===== src/rtl/fp_mult_seq.sv =====
// Iterative single-issue floating-point multiplier: radix-2 shift-add significand
// multiply over H cycles, then one cycle of normalise/round/pack.
module fp_mult_seq #(
    parameter int unsigned EXP_WIDTH  = 8,
    parameter int unsigned MANT_WIDTH = 23,
    parameter int unsigned TRUNC_BITS = 0,
    parameter int unsigned BIT_WIDTH  = 1 + EXP_WIDTH + MANT_WIDTH
) (
    input  logic                 clk,
    input  logic                 rst,
    input  logic                 in_valid,
    output logic                 in_ready,
    input  logic [BIT_WIDTH-1:0] a_operand,
    input  logic [BIT_WIDTH-1:0] b_operand,
    output logic                 out_valid,
    input  logic                 out_ready,
    output logic [BIT_WIDTH-1:0] result,
    output logic                 exception,
    output logic                 overflow,
    output logic                 underflow,
    output logic                 zero
);

    localparam int unsigned H  = MANT_WIDTH + 1;
    localparam int unsigned PW = 2 * H;
    localparam int unsigned CW = (H > 1) ? $clog2(H) : 1;
    localparam int unsigned EW = EXP_WIDTH + 2;
    localparam logic [EW-1:0] Bias = EW'((2 ** (EXP_WIDTH - 1)) - 1);
    localparam logic [EW-1:0] ExpMax = EW'((2 ** EXP_WIDTH) - 1);

    typedef enum logic [1:0] {StIdle, StMul, StNorm, StDone} state_e;

    state_e                 state_q, state_d;
    logic [CW-1:0]          cnt_q, cnt_d;
    logic [BIT_WIDTH-1:0]   a_q, a_d;
    logic                   b_sign_q, b_sign_d;
    logic [EXP_WIDTH-1:0]   b_exp_q, b_exp_d;
    logic [PW-1:0]          acc_q, acc_d;
    logic [H-1:0]           mplier_q, mplier_d;
    logic [BIT_WIDTH-1:0]   result_q, result_d;
    logic                   exc_q, exc_d, ovf_q, ovf_d, unf_q, unf_d, zero_q, zero_d;

    logic [EXP_WIDTH-1:0]   a_exp, in_b_exp;
    logic [H-1:0]           a_sig;
    logic [H:0]             step_sum;
    logic [PW-1:0]          trunc_mask, prod_t;
    logic                   norm, guard, sticky, round_carry, sign;
    logic [PW-2:0]          prod_n;
    logic [MANT_WIDTH:0]    mant_sum;
    logic [EW-1:0]          exp_sum;
    logic                   n_exc, n_zero, n_ovf, n_unf;
    logic [BIT_WIDTH-1:0]   n_result;

    assign a_exp    = a_q[BIT_WIDTH-2 -: EXP_WIDTH];
    assign in_b_exp = b_operand[BIT_WIDTH-2 -: EXP_WIDTH];
    assign a_sig    = {|a_exp, a_q[MANT_WIDTH-1:0]};
    assign sign     = a_q[BIT_WIDTH-1] ^ b_sign_q;

    // Add the multiplicand into the upper half, then shift the whole accumulator right.
    assign step_sum = {1'b0, acc_q[PW-1:H]} + (mplier_q[0] ? {1'b0, a_sig} : '0);

    always_comb begin
        trunc_mask = '1;
        for (int i = 0; i < int'(TRUNC_BITS); i++) begin
            trunc_mask[i] = 1'b0;
        end
        prod_t      = acc_q & trunc_mask;
        norm        = prod_t[PW-1];
        prod_n      = norm ? prod_t[PW-2:0] : {prod_t[PW-3:0], 1'b0};
        guard       = prod_n[MANT_WIDTH];
        sticky      = |prod_n[MANT_WIDTH-1:0];
        mant_sum    = {1'b0, prod_n[PW-2:MANT_WIDTH+1]} + (MANT_WIDTH+1)'(guard & sticky);
        round_carry = mant_sum[MANT_WIDTH];
        exp_sum     = {2'b00, a_exp} + {2'b00, b_exp_q} - Bias + EW'(norm) + EW'(round_carry);

        n_exc  = (&a_exp) | (&b_exp_q);
        n_zero = !n_exc && (acc_q == '0);
        n_ovf  = !n_exc && !n_zero && ($signed(exp_sum) >= $signed(ExpMax));
        n_unf  = !n_exc && !n_zero && !n_ovf && ($signed(exp_sum) <= $signed(EW'(0)));

        if (n_exc) begin
            n_result = '0;
        end else if (n_zero || n_unf) begin
            n_result = {sign, {(BIT_WIDTH-1){1'b0}}};
        end else if (n_ovf) begin
            n_result = {sign, {EXP_WIDTH{1'b1}}, {MANT_WIDTH{1'b0}}};
        end else begin
            n_result = {sign, exp_sum[EXP_WIDTH-1:0], mant_sum[MANT_WIDTH-1:0]};
        end
    end

    always_comb begin
        state_d  = state_q;
        cnt_d    = cnt_q;
        a_d      = a_q;
        b_sign_d = b_sign_q;
        b_exp_d  = b_exp_q;
        acc_d    = acc_q;
        mplier_d = mplier_q;
        result_d = result_q;
        exc_d    = exc_q;
        ovf_d    = ovf_q;
        unf_d    = unf_q;
        zero_d   = zero_q;
        unique case (state_q)
            StIdle: begin
                if (in_valid) begin
                    a_d      = a_operand;
                    b_sign_d = b_operand[BIT_WIDTH-1];
                    b_exp_d  = in_b_exp;
                    acc_d    = '0;
                    mplier_d = {|in_b_exp, b_operand[MANT_WIDTH-1:0]};
                    cnt_d    = '0;
                    state_d  = StMul;
                end
            end
            StMul: begin
                acc_d    = {step_sum, acc_q[H-1:1]};
                mplier_d = {1'b0, mplier_q[H-1:1]};
                if (cnt_q == CW'(H - 1)) begin
                    cnt_d   = '0;
                    state_d = StNorm;
                end else begin
                    cnt_d = cnt_q + 1'b1;
                end
            end
            StNorm: begin
                result_d = n_result;
                exc_d    = n_exc;
                ovf_d    = n_ovf;
                unf_d    = n_unf;
                zero_d   = n_zero;
                state_d  = StDone;
            end
            StDone: begin
                if (out_ready) begin
                    state_d = StIdle;
                end
            end
            default: state_d = StIdle;
        endcase
    end

    always_ff @(posedge clk) begin
        if (rst) begin
            state_q  <= StIdle;
            cnt_q    <= '0;
            a_q      <= '0;
            b_sign_q <= 1'b0;
            b_exp_q  <= '0;
            acc_q    <= '0;
            mplier_q <= '0;
            result_q <= '0;
            exc_q    <= 1'b0;
            ovf_q    <= 1'b0;
            unf_q    <= 1'b0;
            zero_q   <= 1'b0;
        end else begin
            state_q  <= state_d;
            cnt_q    <= cnt_d;
            a_q      <= a_d;
            b_sign_q <= b_sign_d;
            b_exp_q  <= b_exp_d;
            acc_q    <= acc_d;
            mplier_q <= mplier_d;
            result_q <= result_d;
            exc_q    <= exc_d;
            ovf_q    <= ovf_d;
            unf_q    <= unf_d;
            zero_q   <= zero_d;
        end
    end

    assign in_ready  = (state_q == StIdle);
    assign out_valid = (state_q == StDone);
    assign result    = result_q;
    assign exception = exc_q;
    assign overflow  = ovf_q;
    assign underflow = unf_q;
    assign zero      = zero_q;

endmodule


===== config.mk =====
export PLATFORM = ihp-sg13g2
export DESIGN_NAME = fp_mult_seq
export DESIGN_NICKNAME = d
export VERILOG_FILES = /design/src/rtl/fp_mult_seq.sv
export SDC_FILE = /design/constraint.sdc
export NUM_CORES = 1
export LEC_CHECK = 0
export ABC_AREA = 1
export BUFFER_PORTS_ARGS = -buffer_cell sg13g2_buf_2
export CAP_MARGIN = 20
export CELL_PAD_IN_SITES_DETAIL_PLACEMENT = 1
export CELL_PAD_IN_SITES_GLOBAL_PLACEMENT = 2
export CORE_MARGIN = 18
export CORE_UTILIZATION = 38
export DETAILED_ROUTE_END_ITERATION = 12
export PLACE_DENSITY_LB_ADDON = 0.1
export SYNTH_ARGS = -nofsm -noshare
export SYNTH_HDL_FRONTEND = slang
export SYNTH_SLANG_ARGS = --single-unit

===== constraint.sdc =====
create_clock -name clk -period 3.9 [get_ports clk]
set_input_delay 0.585 -clock clk [delete_from_list [all_inputs] [get_ports clk]]
set_output_delay 0.585 -clock clk [all_outputs]
set_load 0.01 [all_outputs]

==> results of run 1 <==
-- synth_stat cells (7+ instances only) --
| cell | n | area, um^2 |
|---|---|---|
| a21oi_1 | 185 | 1680 |
| dfrbpq_1 | 156 | 7640 |
| o21ai_1 | 145 | 1320 |
| nand2_1 | 130 | 943 |
| inv_1 | 121 | 659 |
| nor2_1 | 104 | 755 |
| buf_1 | 67 | 486 |
| nand3_1 | 64 | 581 |
| nor2b_1 | 63 | 572 |
| a22oi_1 | 26 | 282 |
| nor3_1 | 26 | 236 |
| xnor2_1 | 21 | 305 |
| xor2_1 | 16 | 232 |
| nand3b_1 | 15 | 191 |
| nor4_1 | 13 | 142 |
| nand4_1 | 10 | 109 |
| and2_1 | 9 | 81.6 |
| nand2_2 | 8 | 87.1 |
| nand2b_1 | 7 | 63.5 |
-- routing by layer --
metal | wire length, um | vias to the layer above
Metal2 | 20800 | 3888
Metal1 | - | 4703
Metal5 | 0 | -
Metal3 | 16800 | 61
Metal4 | 369 | 0
-- critical path, delay by kind of cell (launching register included) --
family | cells | cell delay (ns)
compound gates | 3 | 0.29
flops | 1 | 0.23
buf+inv | 4 | 0.55
simple gates | 21 | 2.37
-- power by group --
part / switching [W] / total [W] / internal (W)
Combinational: 0.000227 / 0.000347 / 0.000121
Clock: 0.000579 / 0.00180 / 0.00122
Sequential: 0.0000322 / 0.00228 / 0.00225
Total: 0.000838 / 0.00443 / 0.00359
-- stage by stage --
stage	setup slack, ns	utilization	setup TNS, ns
5_1_grt	-0.0668	0.470	-0.577
2_1_floorplan	0.891	-	0
4_1_cts	0.105	0.468	0
3_5_place_dp	0.104	0.433	0
3_3_place_gp	0.244	0.433	0
6_report	0.325	0.470	0
-- cells by family after synthesis --
| family | synth area share |
|---|---|
| AO/OA/AOI/OAI | 0.198 |
| other | 0.000434 |
| buffers and inverters | 0.0787 |
| AND/OR/NAND/NOR | 0.233 |
| XOR/XNOR | 0.0322 |
| flip-flops | 0.458 |
-- area by class of cell --
| type | count | area (um^2) | area share |
|---|---|---|---|
| Clock buffer | 49 | 1500 | 0.0736 |
| Clock inverter | 4 | 21.8 | 0.00106 |
| Inverter | 121 | 659 | 0.0322 |
| Multi-Input combinational cell | 854 | 7740 | 0.379 |
| Sequential cell | 156 | 7640 | 0.374 |
| Tie cell | 156 | 1130 | 0.0554 |
| Timing Repair Buffer | 213 | 1740 | 0.0852 |
-- timing repair --
action	4_1_cts	5_1_grt
resized for setup	0	3
setup endpoints to repair	0	26
hold buffers	0	0
setup buffers	0	9
-- state kept, by name, indices dropped and copies added (netlist names) --
register,count
underflow,1
overflow,1
result,32
a_q,32
mplier_q,24
state_q,2
zero,1
exception,1
b_sign_q,1
acc_q,48
b_exp_q,8
cnt_q,5
-- worst max path at each step --
stage	cells after the start	slack, ns	to
global route	28	-0.07	result[14]
finish	28	0.33	result[14]
floorplan	26	0.89	result[23]
global placement	25	0.24	result[10]
CTS	24	0.10	result[10]
detailed placement	24	0.10	result[10]
==> run_results.csv, run 1 <==
group,metric,value,unit
min_path,hold_start,"a_q[10]",
critical_path,r2r_start,"acc_q[47]",
clock_network,cts.sinks,156,
outcome,violations,"fanout limit",
floorplan,die_h,246,um
critical_path,rr_worst_depth,28,
clock_network,htree_levels,5,
route,drc,0,
clock_network,cts_made_buffers,49,
finish,antenna_cells,0,
timing,skew,0.0168,ns
pwr,p_per_area,216,nW/um^2
logic_synthesis,ys_seq_area_frac,0.458,
global_routing,overflow,0,
timing,maxSlewHeadroom,0.853,
finish,fin_cells,1553,
floorplan,num_rows,55,
global_routing,gr-max-usage-layer,"Metal2",
floorplan,core,43500,um^2
clock_network,clk_path_buf_depth,3,
min_path,min_delay_worst_endpoint,"a_q[10]",
pwr,ir_worst_vdd,2350,uV
finish,final_common_cell,"a21oi_1",
global_routing,grt_pass1_vias,9339,
route,drt_first_iter_violations,332,
logic_synthesis,synth_cells,1208,
timing,worstMarginPinSlew,0.368,ns
timing,setup_viol,0,
floorplan,taps,0,
finish,nNetsFinal,1619,
critical_path,critPathMaxFanout,7,
route,vias,8652,
critical_path,reg2reg_slack,0.33,ns
route,viasPerCell,5.57,
logic_synthesis,syn-cell-area,16700,um^2
min_path,min_path_cells,2,
finish,fillers,3151,
floorplan,io_pins,106,
logic_synthesis,synth_top_flop_cell,"dfrbpq_1",
pwr,power,0.00443,W
finish,syn2layout_area_growth,22.4,%
pwr,p_leak,1390,nW
route,drt-total-wl,38000,um
clock_network,clk-insertion-delay-late,0.38,ns
timing,drv_slew,0,
floorplan,die_w,246,um
route,postRouteAntennaNets,0,
critical_path,max_stage_delay,0.24,ns
timing,drv_fanout,1,
global_routing,use_metal3,0.134,
timing,fmax,280,MHz
critical_path,cp.required,4.14,ns
clock_network,cts_root_buf,"buf_8",
placement,place_area,18800,um^2
placement,globalplace.congestion,0.498,
timing,whs,0.304,ns
logic_synthesis,ys_types,29,
critical_path,critical_path_class,"register to register",
clock_network,clkTransAtPathRegs,0.03,ns
finish,drive_above_1_share,0.113,
global_routing,antenna_found_initial,0,
global_routing,track_usage,0.0831,
route,routedWlPerCell,24.4,um
critical_path,critPathArrivalTime,3.82,ns
critical_path,startpoint,"acc_q[47]",
critical_path,crit_slowest_cell,"nand4_1",
timing,period_needed,3.57,ns
logic_synthesis,avgSynthCellArea,13.8,um^2
logic_synthesis,yosys_warnings,1,
global_routing,grt_util_metal4,0,
floorplan,initial_core_util,0.384,
global_routing,grt_pass1_wl,59900,um
critical_path,r2r_end,"result[14]",
critical_path,cp-start-kind,"register",
global_routing,grt_max_degree,17,
floorplan,die-area,60400,um^2
clock_network,tritoncts,"built",
timing,hold_viol,0,
critical_path,end_kind,"register",
finish,mostFrequentLayoutCells,"a21oi_1 (185), dfrbpq_1 (156), tiehi (156)",
route,first_pass_iters,4,
min_path,min_path_type,"register to register",
job,drv_cap,0,
finish,postLayoutCellArea,20400,um^2
global_routing,metal2_usage,0.206,
timing,finalCritPeriodShare,0.917,
placement,place_hpwl,30000,um
placement,io_buffer_count,105,
logic_synthesis,ys_seq_elements,156,
placement,dp.cells,1491,
outcome,status,"complete, but fails checks",
(Power assumes the default switching activity.)
==> run 2, diff against run 1 <==
- REMOVE_ABC_BUFFERS: unset -> 1
==> run_results.csv, run 2 (synthesis gave the netlist of run 1 again) <==
group,metric,value,unit
finish,top_register,"acc_q",
critical_path,max_stage_delay,0.21,ns
finish,nNetsFinal,1616,
timing,finalCritPeriodShare,0.902,
timing,drv_slew,0,
pwr,p_leak,1390,nW
finish,drive_above_1_share,0.114,
critical_path,crit_family,"simple AND/OR/NAND/NOR gates",
timing,fmax,284,MHz
critical_path,cp-start-kind,"register",
global_routing,track_usage,0.0811,
route,routedWlPerCell,23.8,um
global_routing,grt_pass1_vias,9273,
floorplan,die_h,246,um
route,vias,8624,
outcome,violations,"fanout limit",
timing,skew,0.00586,ns
critical_path,critPathArrivalTime,3.76,ns
floorplan,die-area,60400,um^2
pwr,p_per_area,216,nW/um^2
finish,syn2layout_area_growth,22.3,%
clock_network,clk-insertion-delay-late,0.37,ns
global_routing,overflow,0,
timing,drv_fanout,1,
route,drt_first_iter_violations,310,
finish,mostFrequentLayoutCells,"a21oi_1 (185), dfrbpq_1 (156), tiehi (156)",
timing,fin_ws,0.381,ns
floorplan,io_pins,106,
clock_network,htree_levels,5,
clock_network,cts_root_buf,"buf_8",
placement,globalplace.congestion,0.484,
route,viasPerCell,5.56,
critical_path,critPathMaxFanout,8,
finish,final_common_cell,"a21oi_1",
floorplan,taps,0,
route,drc,0,
timing,worstMarginPinSlew,0.511,ns
floorplan,core,43500,um^2
critical_path,crit_slowest_cell,"dfrbpq_1",
floorplan,die_w,246,um
timing,hold_viol,0,
floorplan,initial_core_util,0.384,
timing,setup_viol,0,
timing,period_needed,3.52,ns
clock_network,postCtsHoldBufs,0,
route,postRouteAntennaNets,0,
clock_network,cts_made_buffers,49,
route,drt-total-wl,36900,um
critical_path,critical_path_class,"register to register",
pwr,ir_worst_vdd,8660,uV
floorplan,num_rows,55,
clock_network,clk_path_buf_depth,3,
finish,antenna_cells,0,
critical_path,timing.critical_path.buf_inv,4,
clock_network,tritoncts,"built",
clock_network,clkTransAtPathRegs,0.03,ns
outcome,status,"complete, but fails checks",
finish,largest_register_ffs,48,
finish,seqCellArea,7640,um^2
critical_path,end_kind,"register",
finish,multi_input_area,7740,um^2
critical_path,cp.required,4.14,ns
job,drv_cap,0,
finish,fillers,3187,
route,first_pass_iters,4,
clock_network,cts.sinks,156,
min_path,min_path_type,"register to register",
placement,place_hpwl,29400,um
global_routing,grt_pass1_wl,58700,um
placement,dp_slack,0.255,ns
global_routing,grt_max_degree,17,
placement,io_buffer_count,105,
global_routing,antenna_found_initial,0,
timing,maxSlewHeadroom,0.796,
timing,tns,0,ns
run 2: stage by stage:
| stage | area (um^2) | hold WS, ns | std cells | utilization | power (W) |
|---|---|---|---|---|---|
| finish | 20400 | 0.305 | 1550 | 0.469 | 0.00440 |
| global route | 20400 | 0.328 | 1550 | 0.469 | 0.00456 |
| CTS | 20400 | 0.309 | 1545 | 0.468 | 0.00444 |
| detailed placement | 18900 | 0.301 | 1492 | 0.433 | 0.00264 |
| global placement | 18900 | 0.294 | 1492 | 0.433 | 0.00263 |
| floorplan | 17200 | 0.277 | 1287 | - | 0.00251 |
run 2: per-layer routing:
metal   global-route usage  wire length [um]
Metal4            0.000359               378
Metal2               0.196             19600
Metal5                   0                 0
Metal3               0.135             17000
run 2: where the power goes:
group	total, W	switching, W	internal (W)
Clock	0.00178	0.000565	0.00122
Sequential	0.00228	0.0000313	0.00225
Combinational	0.000341	0.000220	0.000121
run 2: repair_timing:
| action | CTS | global route |
|---|---|---|
| setup endpoints to repair | 0 | 29 |
| setup buffers | 0 | 5 |
| endpoints found under the hold margin | 0 | 0 |
| gates resized for setup | 0 | 2 |
run 2: area by class of cell:
class / count / area share
Sequential cell: 156 / 0.374
Multi-Input combinational cell: 854 / 0.379
Clock buffer: 49 / 0.0736
Inverter: 121 / 0.0322
Clock inverter: 4 / 0.00107
Timing Repair Buffer: 210 / 0.0843
Tie cell: 156 / 0.0554
run 2: final timing paths:
path | slack [ns] | to | cells after the start | from
worst max-delay path | 0.38 | result[4] | 28 | acc_q[47]
worst min-delay path | 0.31 | acc_q[32] | 2 | acc_q[32]
worst max register to register | 0.38 | result[4] | 28 | acc_q[47]
worst min register to register | 0.31 | acc_q[32] | 2 | acc_q[32]
run 2: worst reg2reg max path, delay by kind of cell, from the launching register on:
family	cells	stage delay, ns
compound gates	3	0.29
simple gates	21	2.30
buf+inv	4	0.59
flops	1	0.21
==> run 3, diff against run 2 <==
==> constraint.sdc (replaced) <==
create_clock -name clk -period 3.9 [get_ports clk]
set_input_delay 0.195 -clock clk [delete_from_list [all_inputs] [get_ports clk]]
set_output_delay 0.195 -clock clk [all_outputs]
set_load 0.01 [all_outputs]
==> run_results.csv, run 3 (synthesis gave the netlist of run 1 again) <==
group,metric,value,unit
outcome,status,"complete, but fails checks",
outcome,violations,"fanout limit",
timing,maxSlewHeadroom,0.778,
finish,drive_above_1_share,0.113,
timing,drv_fanout,1,
critical_path,critPathArrivalTime,3.83,ns
clock_network,cts.sinks,156,
finish,antenna_cells,0,
pwr,power,0.00442,W
pwr,clkPwrFrac,0.404,
global_routing,antenna_found_initial,0,
route,drt_first_iter_violations,269,
min_path,min_delay_worst_endpoint,"b_exp_q[2]",
route,postRouteAntennaNets,0,
placement,place_area,18800,um^2
pwr,p_sw,0.000819,W
timing,setup_viol,0,
finish,largest_register_ffs,48,
timing,fmax,279,MHz
timing,hold_viol,0,
critical_path,end_kind,"register",
timing,skew,0.0223,ns
floorplan,die_w,246,um
critical_path,r2r_start,"acc_q[47]",
placement,globalplace.congestion,0.486,
placement,place_hpwl,29000,um
min_path,min_path_cells,3,
global_routing,overflow,0,
min_path,hold_start,"b_operand[25]",
placement,io_buffer_count,105,
finish,mostFrequentLayoutCells,"a21oi_1 (185), dfrbpq_1 (156), tiehi (156)",
finish,final_common_cell,"a21oi_1",
global_routing,grt_pass1_wl,58900,um
timing,period_needed,3.58,ns
finish,top_register,"acc_q",
critical_path,r2r_end,"result[1]",
finish,nNetsFinal,1635,
critical_path,crit_slowest_cell,"dfrbpq_1",
global_routing,track_usage,0.0812,
route,routedWlPerCell,23.7,um
pwr,p_leak,1370,nW
critical_path,cp.required,4.14,ns
clock_network,htree_levels,5,
global_routing,grt_max_degree,17,
floorplan,taps,0,
route,viasPerCell,5.53,
critical_path,reg2reg_slack,0.32,ns
route,first_pass_iters,4,
route,drt-total-wl,37200,um
pwr,p_comb_frac,0.081,
critical_path,critical_path_class,"register to register",
route,drc,0,
floorplan,io_pins,106,
clock_network,clk-insertion-delay-late,0.38,ns
finish,syn2layout_area_growth,24.4,%
timing,worstMarginPinSlew,0.558,ns
clock_network,cts_made_buffers,49,
critical_path,cp-start-kind,"register",
floorplan,num_rows,55,
clock_network,clk_path_buf_depth,3,
critical_path,max_stage_delay,0.25,ns
placement,dp_slack,0.132,ns
job,drv_cap,0,
pwr,ir_worst_vdd,5180,uV
floorplan,die_h,246,um
critical_path,rr_worst_depth,30,
clock_network,cts_root_buf,"buf_8",
timing,fin_ws,0.319,ns
timing,drv_slew,0,
floorplan,core,43500,um^2
min_path,min_path_type,"primary input to register",
pwr,p_per_area,213,nW/um^2
critical_path,cpMostUsedCell,"nand2_1",
timing,finalCritPeriodShare,0.918,
pwr,internal_power,0.00360,W
pwr,seq_power_share,0.516,
clock_network,tritoncts,"built",
finish,postLayoutCellArea,20800,um^2
critical_path,critPathMaxFanout,8,
pwr,switching_share,0.185,
floorplan,die-area,60400,um^2
route,vias,8672,
clock_network,clkTransAtPathRegs,0.03,ns
global_routing,grt_pass1_vias,9423,
floorplan,initial_core_util,0.384,
==> run 3: changes by cell type in the layout (fill, tap and decap cells not counted), sizes merged <==
| cell | change |
|---|---|
| buf | -4 |
| dlygate4sd3 | +23 |
==> run 3: per-layer routing <==
layer | track usage | routed length [um] | vias to the layer above
Metal1 | - | - | 4727
Metal2 | 0.196 | 19900 | 3902
Metal3 | 0.135 | 17100 | 43
Metal4 | 0 | 259 | 0
Metal5 | 0 | 0 | -
==> run 3: through the flow <==
step | cells | utilization | hold slack (ns) | setup TNS, ns
finish | 1569 | 0.478 | 0.0402 | 0
global route | 1569 | 0.478 | 0.00362 | -0.0151
CTS | 1554 | 0.473 | 0.00440 | 0
detailed placement | 1487 | 0.433 | 0.305 | 0
global placement | 1487 | 0.433 | 0.293 | 0
floorplan | 1287 | - | 0.248 | -13.52
==> run 3: worst max-delay path, delay by kind of cell (launching register included) <==
family / cells / cell delay, ns
compound gates: 3 / 0.24
buf+inv: 6 / 0.61
flops: 1 / 0.25
simple gates: 21 / 2.33
==> run 3: worst max path at each step <==
stage / startpoint / endpoint / slack (ns) / depth (start not counted)
floorplan: state_q[1] / a_q[0] / -0.45 / 7
global placement: acc_q[47] / result[15] / 0.33 / 27
finish: acc_q[47] / result[1] / 0.32 / 30
global route: acc_q[47] / result[1] / -0.01 / 30
CTS: acc_q[47] / result[16] / 0.11 / 25
detailed placement: acc_q[47] / result[16] / 0.13 / 25
==> run 3: power by group through the flow <==
stage	registers (W)	clock network, W	logic (W)
floorplan	0.00228	0	0.000228
global placement	0.00229	0	0.000336
detailed placement	0.00230	0	0.000340
CTS	0.00228	0.00182	0.000351
global route	0.00228	0.00190	0.000406
finish	0.00228	0.00178	0.000356
==> run 3: timing repair <==
item / CTS / global route
endpoints found under the setup margin: 0 / 30
endpoints found under the hold margin: 15 / 9
setup buffers: 0 / 6
hold buffers: 14 / 9
gates resized for setup: 0 / 3
==> run 3: area by class of cell <==
cell class              instances  area [um^2]
clock buffers                  49         1500
fillers                      3158        22700
tie cells                     156         1130
clock inverters                 4         21.8
multi-input cells             854         7740
flip-flops and latches        156         7640
repair buffers                229         2080
inverters                     121          659
